`src/rtl/mem_arb_pkg.sv`:
```
// Shared types and default widths for the data memory arbiter.
package mem_arb_pkg;

  localparam int unsigned DEF_ADDR_W     = 11;
  localparam int unsigned DEF_DATA_W     = 32;
  localparam int unsigned DEF_MEM_ADDR_W = 7;

  typedef enum logic {OWN_CPU, OWN_DBG} owner_t;

  typedef struct packed {
    owner_t owner;
    logic   is_read;
    logic   oor;
  } resp_t;

endpackage

```
`src/rtl/arb_starve_ctr.sv`:
```
// Saturating count of consecutive denied debug cycles; force_dbg asks the
// arbiter to put the debug port ahead of the CPU for one cycle.
module arb_starve_ctr #(
  parameter int unsigned STARVE_MAX = 4
) (
  input  logic clk,
  input  logic rst_n,
  input  logic dbg_req,
  input  logic dbg_gnt,
  output logic force_dbg
);

  localparam int unsigned CW = $clog2(STARVE_MAX + 1);

  logic [CW-1:0] dbg_wait;

  always_ff @(posedge clk or negedge rst_n) begin
    if (!rst_n) begin
      dbg_wait <= '0;
    end else if (!dbg_req || dbg_gnt) begin
      dbg_wait <= '0;
    end else if (dbg_wait != CW'(STARVE_MAX)) begin
      dbg_wait <= dbg_wait + 1'b1;
    end
  end

  always_comb begin
    force_dbg = (dbg_wait == CW'(STARVE_MAX));
  end

endmodule

```
`src/rtl/data_mem_arbiter.sv`:
```
// Two-port (CPU / debug) arbiter in front of the single-port data memory.
// Define ARB_STARVE_GUARD_EN to add the debug starvation guard.
module data_mem_arbiter
  import mem_arb_pkg::*;
#(
  parameter int unsigned ADDR_W     = DEF_ADDR_W,
  parameter int unsigned DATA_W     = DEF_DATA_W,
  parameter int unsigned MEM_ADDR_W = DEF_MEM_ADDR_W,
  parameter int unsigned STARVE_MAX = 4
) (
  input  logic                  clk,
  input  logic                  rst_n,
  input  logic                  cpu_req,
  input  logic                  cpu_we,
  input  logic [ADDR_W-1:0]     cpu_addr,
  input  logic [DATA_W-1:0]     cpu_wdata,
  output logic                  cpu_gnt,
  output logic                  cpu_rvalid,
  output logic [DATA_W-1:0]     cpu_rdata,
  input  logic                  dbg_req,
  input  logic                  dbg_we,
  input  logic [ADDR_W-1:0]     dbg_addr,
  input  logic [DATA_W-1:0]     dbg_wdata,
  output logic                  dbg_gnt,
  output logic                  dbg_rvalid,
  output logic [DATA_W-1:0]     dbg_rdata,
  output logic                  mem_wren,
  output logic [MEM_ADDR_W-1:0] mem_addr,
  output logic [DATA_W-1:0]     mem_data,
  input  logic [DATA_W-1:0]     mem_q,
  output logic                  oor_err
);

  logic              force_dbg;
  logic              any_gnt;
  logic              sel_we;
  logic [ADDR_W-1:0] sel_addr;
  logic [DATA_W-1:0] sel_wdata;
  logic              sel_oor;
  resp_t             resp_d;
  resp_t             resp_q;

`ifdef ARB_STARVE_GUARD_EN
  arb_starve_ctr #(
    .STARVE_MAX (STARVE_MAX)
  ) u_starve_ctr (
    .clk       (clk),
    .rst_n     (rst_n),
    .dbg_req   (dbg_req),
    .dbg_gnt   (dbg_gnt),
    .force_dbg (force_dbg)
  );
`else
  assign force_dbg = 1'b0;
`endif

  // Grants are gated by rst_n so nothing is issued while reset is held.
  always_comb begin
    dbg_gnt = rst_n & dbg_req & (~cpu_req | force_dbg);
    cpu_gnt = rst_n & cpu_req & ~dbg_gnt;
    any_gnt = cpu_gnt | dbg_gnt;
  end

  always_comb begin
    sel_we    = 1'b0;
    sel_addr  = '0;
    sel_wdata = '0;
    if (dbg_gnt) begin
      sel_we    = dbg_we;
      sel_addr  = dbg_addr;
      sel_wdata = dbg_wdata;
    end else if (cpu_gnt) begin
      sel_we    = cpu_we;
      sel_addr  = cpu_addr;
      sel_wdata = cpu_wdata;
    end
    sel_oor  = |sel_addr[ADDR_W-1:MEM_ADDR_W];
    mem_addr = sel_addr[MEM_ADDR_W-1:0];
    mem_data = sel_wdata;
    mem_wren = any_gnt & sel_we & ~sel_oor;
  end

  always_comb begin
    resp_d.owner   = dbg_gnt ? OWN_DBG : OWN_CPU;
    resp_d.is_read = any_gnt & ~sel_we;
    resp_d.oor     = any_gnt & sel_oor;
  end

  always_ff @(posedge clk or negedge rst_n) begin
    if (!rst_n) begin
      resp_q  <= '0;
      oor_err <= 1'b0;
    end else begin
      resp_q <= resp_d;
      if (any_gnt && sel_oor) begin
        oor_err <= 1'b1;
      end
    end
  end

  always_comb begin
    cpu_rvalid = resp_q.is_read && (resp_q.owner == OWN_CPU);
    dbg_rvalid = resp_q.is_read && (resp_q.owner == OWN_DBG);
    cpu_rdata  = (cpu_rvalid && !resp_q.oor) ? mem_q : '0;
    dbg_rdata  = (dbg_rvalid && !resp_q.oor) ? mem_q : '0;
  end

endmodule

```
`config.mk`:
```
export PLATFORM = asap7
export DESIGN_NAME = data_mem_arbiter
export DESIGN_NICKNAME = d
export VERILOG_FILES = /design/src/rtl/mem_arb_pkg.sv /design/src/rtl/arb_starve_ctr.sv /design/src/rtl/data_mem_arbiter.sv
export SDC_FILE = /design/constraint.sdc
export NUM_CORES = 1
export LEC_CHECK = 0
export BUFFER_PORTS_ARGS = -buffer_cell BUFx2_ASAP7_75t_R
export CORE_MARGIN = 0.75
export CORE_UTILIZATION = 31
export CORNER = BC
export CTS_BUF_LIST = BUFx4_ASAP7_75t_R
export CTS_CLUSTER_SIZE = 10
export DETAILED_ROUTE_END_ITERATION = 10
export PLACE_DENSITY = 0.9
export SETUP_SLACK_MARGIN = 15.0
export SYNTH_ARGS = -nofsm -noshare
export SYNTH_HDL_FRONTEND = slang
export SYNTH_SLANG_ARGS = --single-unit
```
`constraint.sdc`:
```
# times in ps, capacitances in fF
create_clock -name clk -period 290 [get_ports clk]
set_input_delay 29 -clock clk [delete_from_list [all_inputs] [get_ports clk]]
set_output_delay 29 -clock clk [all_outputs]
set_load 0.5 [all_outputs]
```
==> out/metrics.csv, run 1 <==
metric;value;unit
cp_slowest_cell;AND3x1;
max_freq;4160;MHz
numPortBuffers;232;
p_leak;0.0217;µW
grt_pass1_wl;1130;µm
hold_viol;0;
drt_pass1_iterations;4;
critPathMaxStageDelay;75;ps
clk_path_buf_depth;2;
grt-ovfl-total;0;
multi_input_area;11.9;µm²
start_util;0.324;
worstSetupPathDepth;4;
path_class;register to primary output;
vdd_drop_max;1.03;mV
wl_per_cell;1.90;µm
final.min_clock_period;241;ps
rsz0062_at_grt;false;
postSynthCellCount;149;
crit_end;cpu_rdata[11];
yosysMostFrequentCell;AND2x2;
critPathBufInv;2;
ys_top_cells_by_area;AND2x2 38%, AO32x1 31%, DFFASRHQNx1 9.9%;
power;145;µW
fin_skew;0;ps
outcome;complete, no violations;
postRouteAntennaNets;0;
drv_cap;0;
crit_path_end_kind;primary output;
fill_cells;285;
setup_slack;49.4;ps
netlist_top_cells_count;67 x AND2x2, 40 x AO32x1, 11 x BUFx2;
fin_hold_ws;4.64;ps
area.growth.synth_to_final;114;%
setup-tns-final;0;ps
dieArea;72.5;µm²
ys_seq_area_frac;0.0994;
async_flop_share;1.00;
io_pins;233;
slew_violations;0;
worst_slew_pin_slew;140;ps
cts_setup_buffers;0;
crit_path_cell_trace;INVx1 -> AND3x1 -> AND2x2 -> BUFx2;
first_iter_violations;81;
cp_max_fo;32;
cts_buffers;3;
seqCellArea;1.52;µm²
cts_tree;built;
grt_max_degree;45;
pre_cts_slack;86.2;ps
ys_warn_count;1;
maxSlewHeadroom;0.564;
synth.distinct_cells;17;
finalSetupViolCount;0;
r2r_end;oor_err$_DFFE_PN0P_;
min_path_type;input pin to async pin;
fp.dieW;8.51;µm
hpwlAfterDp;695;µm
track_usage;0.125;
fin_util;0.695;
avgSynthCellArea;0.102;µm²
vias_per_cell;6.17;
clockRootBuffer;BUFx4;
yosysTopAreaCellShare;0.384;
clock_latency;33;ps
gp_congestion;0.620;
diodes;0;
rows;25;
finalWirelength;798;µm
drive_gt1_frac;0.830;
reg2reg_depth;2;
vias;2591;
cp-start-kind;register;
grt_pass1_vias;2483;
syn-cell-area;15.3;µm²
h-tree-depth;1;
r2r_slack;212;ps
cp_top_family;simple AND/OR/NAND/NOR gates;
worst_r2r_startpoint;oor_err$_DFFE_PN0P_;
arrival;212;ps
synth_ff_type;DFFASRHQNx1;
power_density;4430;mW/mm²
cts_num_sinks;4;
drc;0;
core_area;47.0;µm²
synth_largest_area_cell;AND2x2;
fin_nets;496;
critPathRequiredTime;261;ps
ys_ff_latch;4;
clkTransAtPathRegs;7;ps
finalCritPeriodShare;0.830;
worstSetupStartpoint;resp_q[1]$_DFF_PN0_;
die_y;8.51;µm
final cells by class:
| class | count | area share |
|---|---|---|
| sequential | 4 | 0.0464 |
| inverter | 5 | 0.00714 |
| clock buffer | 3 | 0.00938 |
| tap | 50 | 0.0446 |
| timing repair buffer | 234 | 0.523 |
| tie | 4 | 0.00536 |
| multi-input combinational | 120 | 0.364 |
where the power goes:
part	switching, µW	leakage [µW]	internal (µW)
Clock	7.75	0.000228	24.5
Combinational	35.5	0.0210	60.3
Sequential	0.684	0.000456	16.2
layer usage:
| layer | vias up | routed length (µm) | track usage |
|---|---|---|---|
| M1 | 991 | - | - |
| M2 | 1175 | 213 | 0.210 |
| M3 | 320 | 328 | 0.238 |
| M4 | 105 | 187 | 0.109 |
| M5 | 0 | 68 | 0.0608 |
| M6 | 0 | 0 | 0 |
| M7 | - | 0 | 0 |
metrics by stage:
stage          area [µm²]  instances
2_1_floorplan        15.4        152
3_3_place_gp         32.3        416
3_5_place_dp         32.3        416
4_1_cts              32.7        420
5_1_grt              32.7        420
6_report             32.7        420
layout by cell type (no fill, tap or decap), drive strengths merged:
cell type  count
AND2          67
AND3           4
AO32          40
AOI21          1
BUF          237
DFFASRHQN      4
INV            5
NAND2          1
NAND3          1
NOR2           2
OA21           1
OR2            1
OR4            2
TIEHI          4
sequential cells by signal, indices dropped and copies added, names as in the netlist:
signal and cells:
resp_q 3, oor_err 1
logic make-up (layout without fill, tap and decap cells):
| family | Yosys count | in the layout | synth area share |
|---|---|---|---|
| and+or+nand+nor | 78 | 78 | 0.460 |
| DFF | 4 | 4 | 0.0994 |
| other | 1 | 4 | 0.00287 |
| AOI/OAI and AO/OA | 42 | 42 | 0.320 |
| buffers and inverters | 24 | 242 | 0.118 |
what timing repair did:
| action | CTS | global route |
|---|---|---|
| hold buffers | 1 | 0 |
| hold endpoints to repair | 4 | 0 |
| resized for setup | 0 | 0 |
worst min-delay path by stage:
stage | from | end | slack [ps]
finish | rst_n | oor_err$_DFFE_PN0P_ | 5
global route | rst_n | oor_err$_DFFE_PN0P_ | 5
CTS | rst_n | oor_err$_DFFE_PN0P_ | 5
detailed placement | rst_n | oor_err$_DFFE_PN0P_ | 34
global placement | rst_n | oor_err$_DFFE_PN0P_ | 33
floorplan | rst_n | oor_err$_DFFE_PN0P_ | 12
No activity file was read; power rests on OpenSTA's default activity.
==> run 2: changes to the inputs <==
ABC_AREA = 1   (was not set)
CORE_UTILIZATION = 32   (was 31)
PLACE_DENSITY = 0.84   (was 0.9)
clock period = 245 ps   (was 290 ps; I/O delays follow)
==> out/metrics.csv, run 2 <==
metric;value;unit;change
outcome;complete, no violations;;
clkTransAtPathRegs;7;ps;about the same
netlist_top_cells_count;64 x NOR2x1, 38 x INVx1, 30 x AO22x1;;
ys_seq_area_frac;0.0801;;-0.0193
max_freq;4550;MHz;
postRouteAntennaNets;0;;unchanged
p_sw;67.3;µW;+53%
cts_resized;0;;unchanged
internal_power;126;µW;+25%
reg2reg_depth;1;;-1
cts_num_sinks;4;;unchanged
min_path_type;input pin to async pin;;
worst_slew_pin_slew;97.3;ps;-42.2 ps
path_class;register to primary output;;
fin_nets;539;;+8.7%
synth_largest_area_cell;NOR2x1;;
wl_per_cell;1.45;µm;-24%
rsz0062_at_grt;false;;
r2r_slack;169;ps;-42 ps
pre_cts_slack;56.7;ps;-29.5 ps
clockRootBuffer;BUFx4;;
drt_pass1_iterations;2;;-2
worst_r2r_startpoint;oor_err$_DFFE_PN0P_;;
grt-ovfl-total;0;;unchanged
p_clk_frac;0.197;;-0.025
netSwitchingFraction;0.348;;+0.0450
h-tree-depth;1;;unchanged
final_common_cell;BUFx2;;
yosysMostFrequentCell;NOR2x1;;
yosysTopAreaCellShare;0.296;;-0.0885
diodes;0;;unchanged
fin_skew;0;ps;unchanged
fin_util;0.630;;-0.0648
critPathRequiredTime;221;ps;-41 ps
area.growth.synth_to_final;92.9;%;
final_cell_mix;233 x BUFx2, 64 x NOR2x1, 38 x INVx1;;
combPwrFrac;0.690;;+0.029
ys_top_cells_by_area;NOR2x1 30%, AO22x1 21%, INVx1 8.8%;;
core_area;58.0;µm²;+23%
crit_path_end_kind;primary output;;
p_seq_frac;0.113;;-0.003
vias_per_cell;5.47;;-11%
cts_setup_buffers;0;;unchanged
fin_hold_ws;1.53;ps;-3.10 ps
cts_tree;built;;
vias;2564;;-1.0%
cts_buffers;3;;unchanged
postSynthCellCount;184;;+23%
die_y;9.19;µm;+8.0%
drv_cap;0;;unchanged
track_usage;0.0966;;-0.0287
largest_register_ff_count;3;;unchanged
slew_violations;0;;unchanged
start_util;0.326;;+0.00211
drc;0;;unchanged
setup_slack;25.3;ps;-24.0 ps
power_density;5290;mW/mm²;+19%
arrival;195;ps;-16 ps
r2r_end;oor_err$_DFFE_PN0P_;;
cp_slowest_cell;DFFASRHQNx1;;
cts_hold_buffers;1;;unchanged
regMostFlops;resp_q;;
first_iter_violations;46;;-43%
fp.dieW;9.19;µm;+8.0%
gp_congestion;0.544;;-12%
grt_pass1_vias;2643;;+6.4%
avgSynthCellArea;0.103;µm²;+0.49%
numPortBuffers;232;;unchanged
grt_max_degree;46;;+2.2%
crit_path_cell_trace;INVx3 -> NOR2x2 -> NAND2x2 -> BUFx3 -> NOR2x1 -> BUFx2;;
setup-tns-final;0;ps;unchanged
synth.distinct_cells;19;;+2
dieArea;84.5;µm²;+17%
finalSetupViolCount;0;;unchanged
final.min_clock_period;220;ps;
ys_ff_latch;4;;unchanged
syn-cell-area;18.9;µm²;+24%
critPathMaxStageDelay;52;ps;-23 ps
cp_max_fo;14;;-56%
synth_ff_type;DFFASRHQNx1;;
clock_latency;33;ps;about the same
finalWirelength;681;µm;-15%
drive_gt1_frac;0.639;;-0.191
io_pins;233;;unchanged
reg_top3;resp_q x3, oor_err x1;;
grt_pass1_wl;1100;µm;-2.9%
clk_path_buf_depth;2;;unchanged
hold_viol;0;;unchanged
p_leak;0.0201;µW;-7.4%
stdcell_area;36.5;µm²;+12%
ys_warn_count;1;;unchanged
rows;28;;+12%
cp-start-kind;register;;
maxSlewHeadroom;0.696;;+0.132
fill_cells;329;;+15%
finalCritPeriodShare;0.897;;
vdd_drop_max;1.88;mV;+82%
async_flop_share;1.00;;unchanged
dpl-instance-area;36.1;µm²;+12%
hpwlAfterDp;621;µm;-11%
## run 2: logic make-up (layout without fill, tap and decap cells)
logic type	after synthesis	after routing	share of synthesized area
AO/OA/AOI/OAI	41	41	0.290
other	1	4	0.00231
buffers and inverters	53	279	0.191
AND/OR/NAND/NOR	85	85	0.437
flip-flops	4	4	0.0801
## run 2: how the worst max path moves through the flow
stage	from	depth (start not counted)	to
floorplan	resp_q[2]$_DFF_PN0_	5	cpu_rdata[10]
global placement	rst_n	7	mem_wren
detailed placement	rst_n	7	mem_wren
CTS	resp_q[2]$_DFF_PN0_	6	cpu_rdata[17]
global route	resp_q[2]$_DFF_PN0_	6	cpu_rdata[16]
finish	resp_q[2]$_DFF_PN0_	6	cpu_rdata[17]
## run 2: worst max-delay path, delay by kind of cell (launching register included)
family | cells | cell delay, ps
simple gates | 3 | 47
buf+inv | 3 | 60
flops | 1 | 52
## run 2: stage by stage
stage	cells	total power, µW
after floorplan	187	84.5
after global placement	465	154
after detailed placement	465	156
after CTS	469	194
after global routing	469	203
final	469	193
## run 2: per-layer routing
layer	wire, µm	vias to the layer above	global-route usage
M7	0	-	0
M6	0	0	0
M5	81	0	0.0643
M4	118	111	0.0652
M3	262	275	0.165
M2	218	1144	0.185
M1	-	1034	-
## run 2: area by class of cell
type                    count  area, µm²  area share
flip-flops and latches      4       1.52      0.0415
clock buffers               3      0.306     0.00839
multi-input cells         126       13.7       0.377
inverters                  39       1.74      0.0475
repair buffers            237       17.4       0.476
tie cells                   4      0.175     0.00479
well taps                  56       1.63      0.0447
## run 2: power groups by stage
stage | Sequential [µW] | Combinational (µW) | Clock, µW
final | 21.8 | 133 | 38.0
after global routing | 21.9 | 140 | 40.4
after CTS | 21.8 | 134 | 38.4
after detailed placement | 22.1 | 134 | 0
after global placement | 22.1 | 132 | 0
after floorplan | 22.0 | 62.5 | 0
==> run 3: changes to the inputs <==
==> constraint.sdc (replaced) <==
# times in ps, capacitances in fF
create_clock -name clk -period 230 [get_ports clk]
set_input_delay 23 -clock clk [delete_from_list [all_inputs] [get_ports clk]]
set_output_delay 23 -clock clk [all_outputs]
set_load 1 [all_outputs]
==> out/metrics.csv, run 3 (synthesized netlist as in run 2, its figures left out) <==
metric;value;unit;change
regMostFlops;resp_q;;
die_y;9.19;µm;unchanged
cts_hold_buffers;2;;+1
cts_tree;built;;
clk_path_buf_depth;2;;unchanged
gp_congestion;0.541;;-0.44%
cts_num_sinks;4;;unchanged
critPathBufInv;3;;unchanged
cts_buffers;3;;unchanged
grt_pass1_wl;1100;µm;about the same
fin_hold_ws;9.56;ps;+8.03 ps
grt_max_degree;44;;-4.3%
rsz0062_at_grt;false;;
crit_path_end_kind;primary output;;
p_leak;0.0205;µW;+2.1%
cts_resized;0;;unchanged
fp.dieW;9.19;µm;unchanged
vias;2546;;-0.70%
max_freq;4880;MHz;
fin_skew;0;ps;unchanged
finalCritPeriodShare;0.891;;
setup-tns-final;0;ps;unchanged
core_area;58.0;µm²;unchanged
clockRootBuffer;BUFx4;;
power_density;5790;mW/mm²;+9.5%
finalSetupViolCount;0;;unchanged
reg_top3;resp_q x3, oor_err x1;;
drc;0;;unchanged
slew_violations;0;;unchanged
critPathRequiredTime;207;ps;-14 ps
drv_cap;0;;unchanged
rows;28;;unchanged
finalWirelength;685;µm;+0.59%
grt_pass1_vias;2656;;+0.49%
setup_slack;25.0;ps;-0.347 ps
maxSlewHeadroom;0.718;;+0.0222
cp_top_family;buffers and inverters;;
drive_gt1_frac;0.641;;+0.00174
clock_latency;33;ps;about the same
critPathMaxStageDelay;52;ps;about the same
cp_max_fo;32;;+18
dieArea;84.5;µm²;unchanged
postRouteAntennaNets;0;;unchanged
worst_slew_pin_slew;90.2;ps;-7.11 ps
area.growth.synth_to_final;94.4;%;
outcome;complete, no violations;;
arrival;182;ps;-13 ps
final_common_cell;BUFx2;;
final_cell_mix;234 x BUFx2, 64 x NOR2x1, 38 x INVx1;;
diodes;0;;unchanged
pre_cts_slack;46.3;ps;-10.5 ps
path_class;register to primary output;;
min_path_type;input pin to register;;
h-tree-depth;1;;unchanged
track_usage;0.0966;;about the same
cp-start-kind;register;;
wl_per_cell;1.45;µm;+0.16%
hpwlAfterDp;625;µm;+0.50%
cts_setup_buffers;0;;unchanged
clkTransAtPathRegs;7;ps;about the same
fin_nets;541;;+0.37%
dpl-instance-area;36.3;µm²;+0.57%
drt_pass1_iterations;3;;+1
final.min_clock_period;205;ps;
vias_per_cell;5.41;;-1.1%
stdcell_area;36.8;µm²;+0.76%
vdd_drop_max;1.40;mV;-26%
first_iter_violations;18;;-61%
io_pins;233;;unchanged
grt-ovfl-total;0;;unchanged
start_util;0.326;;unchanged
largest_register_ff_count;3;;unchanged
fill_cells;328;;-0.30%
cp_slowest_cell;DFFASRHQNx1;;
crit_path_cell_trace;INVx3 -> NOR2x2 -> NAND2x2 -> BUFx6f -> NOR2x1 -> BUFx2;;
hold_viol;0;;unchanged
fin_util;0.635;;+0.00478
numPortBuffers;232;;unchanged
## run 3: cell types whose count changed in the layout (fill, tap and decap cells not counted), sizes merged
| cell | delta |
|---|---|
| BUF | +2 |
## run 3: tightest hold or removal path, stage by stage
cell and delay (ps):
BUFx2 12, NAND2x1 6, NAND2x1 6, NOR2x1 6
## run 3: power by group
| group | internal (µW) | leakage (µW) | total, µW | switching, µW |
|---|---|---|---|---|
| Clock | 30.8 | 0.000228 | 41.1 | 10.3 |
| Sequential | 21.1 | 0.000460 | 23.2 | 2.15 |
| Combinational | 83.3 | 0.0198 | 149 | 65.5 |
| Total | 135 | 0.0205 | 213 | 77.9 |
## run 3: layout make-up
type	instances	area, µm²	area share
repair buffers	239	17.7	0.480
inverters	39	1.74	0.0472
well taps	56	1.63	0.0444
flip-flops and latches	4	1.52	0.0412
multi-input cells	126	13.7	0.374
clock buffers	3	0.306	0.00832
tie cells	4	0.175	0.00476
## run 3: per-layer routing
metal  GRT usage  routed length, µm  up-vias
M1             -                  -     1038
M2         0.170                199     1134
M3         0.180                277      258
M4        0.0652                129      112
M5        0.0618                 79        2
M6             0                  0        2
M7             0                  0        -
## run 3: worst paths after layout
path / from / end / slack, ps / cells after the start
setup / recovery: resp_q[2]$_DFF_PN0_ / cpu_rdata[22] / 25 / 6
hold / removal: dbg_we / resp_q[1]$_DFF_PN0_ / 10 / 4
setup reg to reg: oor_err$_DFFE_PN0P_ / oor_err$_DFFE_PN0P_ / 154 / 1
hold reg to reg: oor_err$_DFFE_PN0P_ / oor_err$_DFFE_PN0P_ / 41 / 1
max in group asynchronous: rst_n / oor_err$_DFFE_PN0P_ / 204 / 3
min in group asynchronous: rst_n / resp_q[1]$_DFF_PN0_ / 14 / 3
## run 3: per-stage QoR
step / power, µW / cells
detailed placement: 173 / 466
finish: 213 / 471
floorplan: 95.6 / 187
CTS: 215 / 471
global route: 222 / 471
global placement: 171 / 466
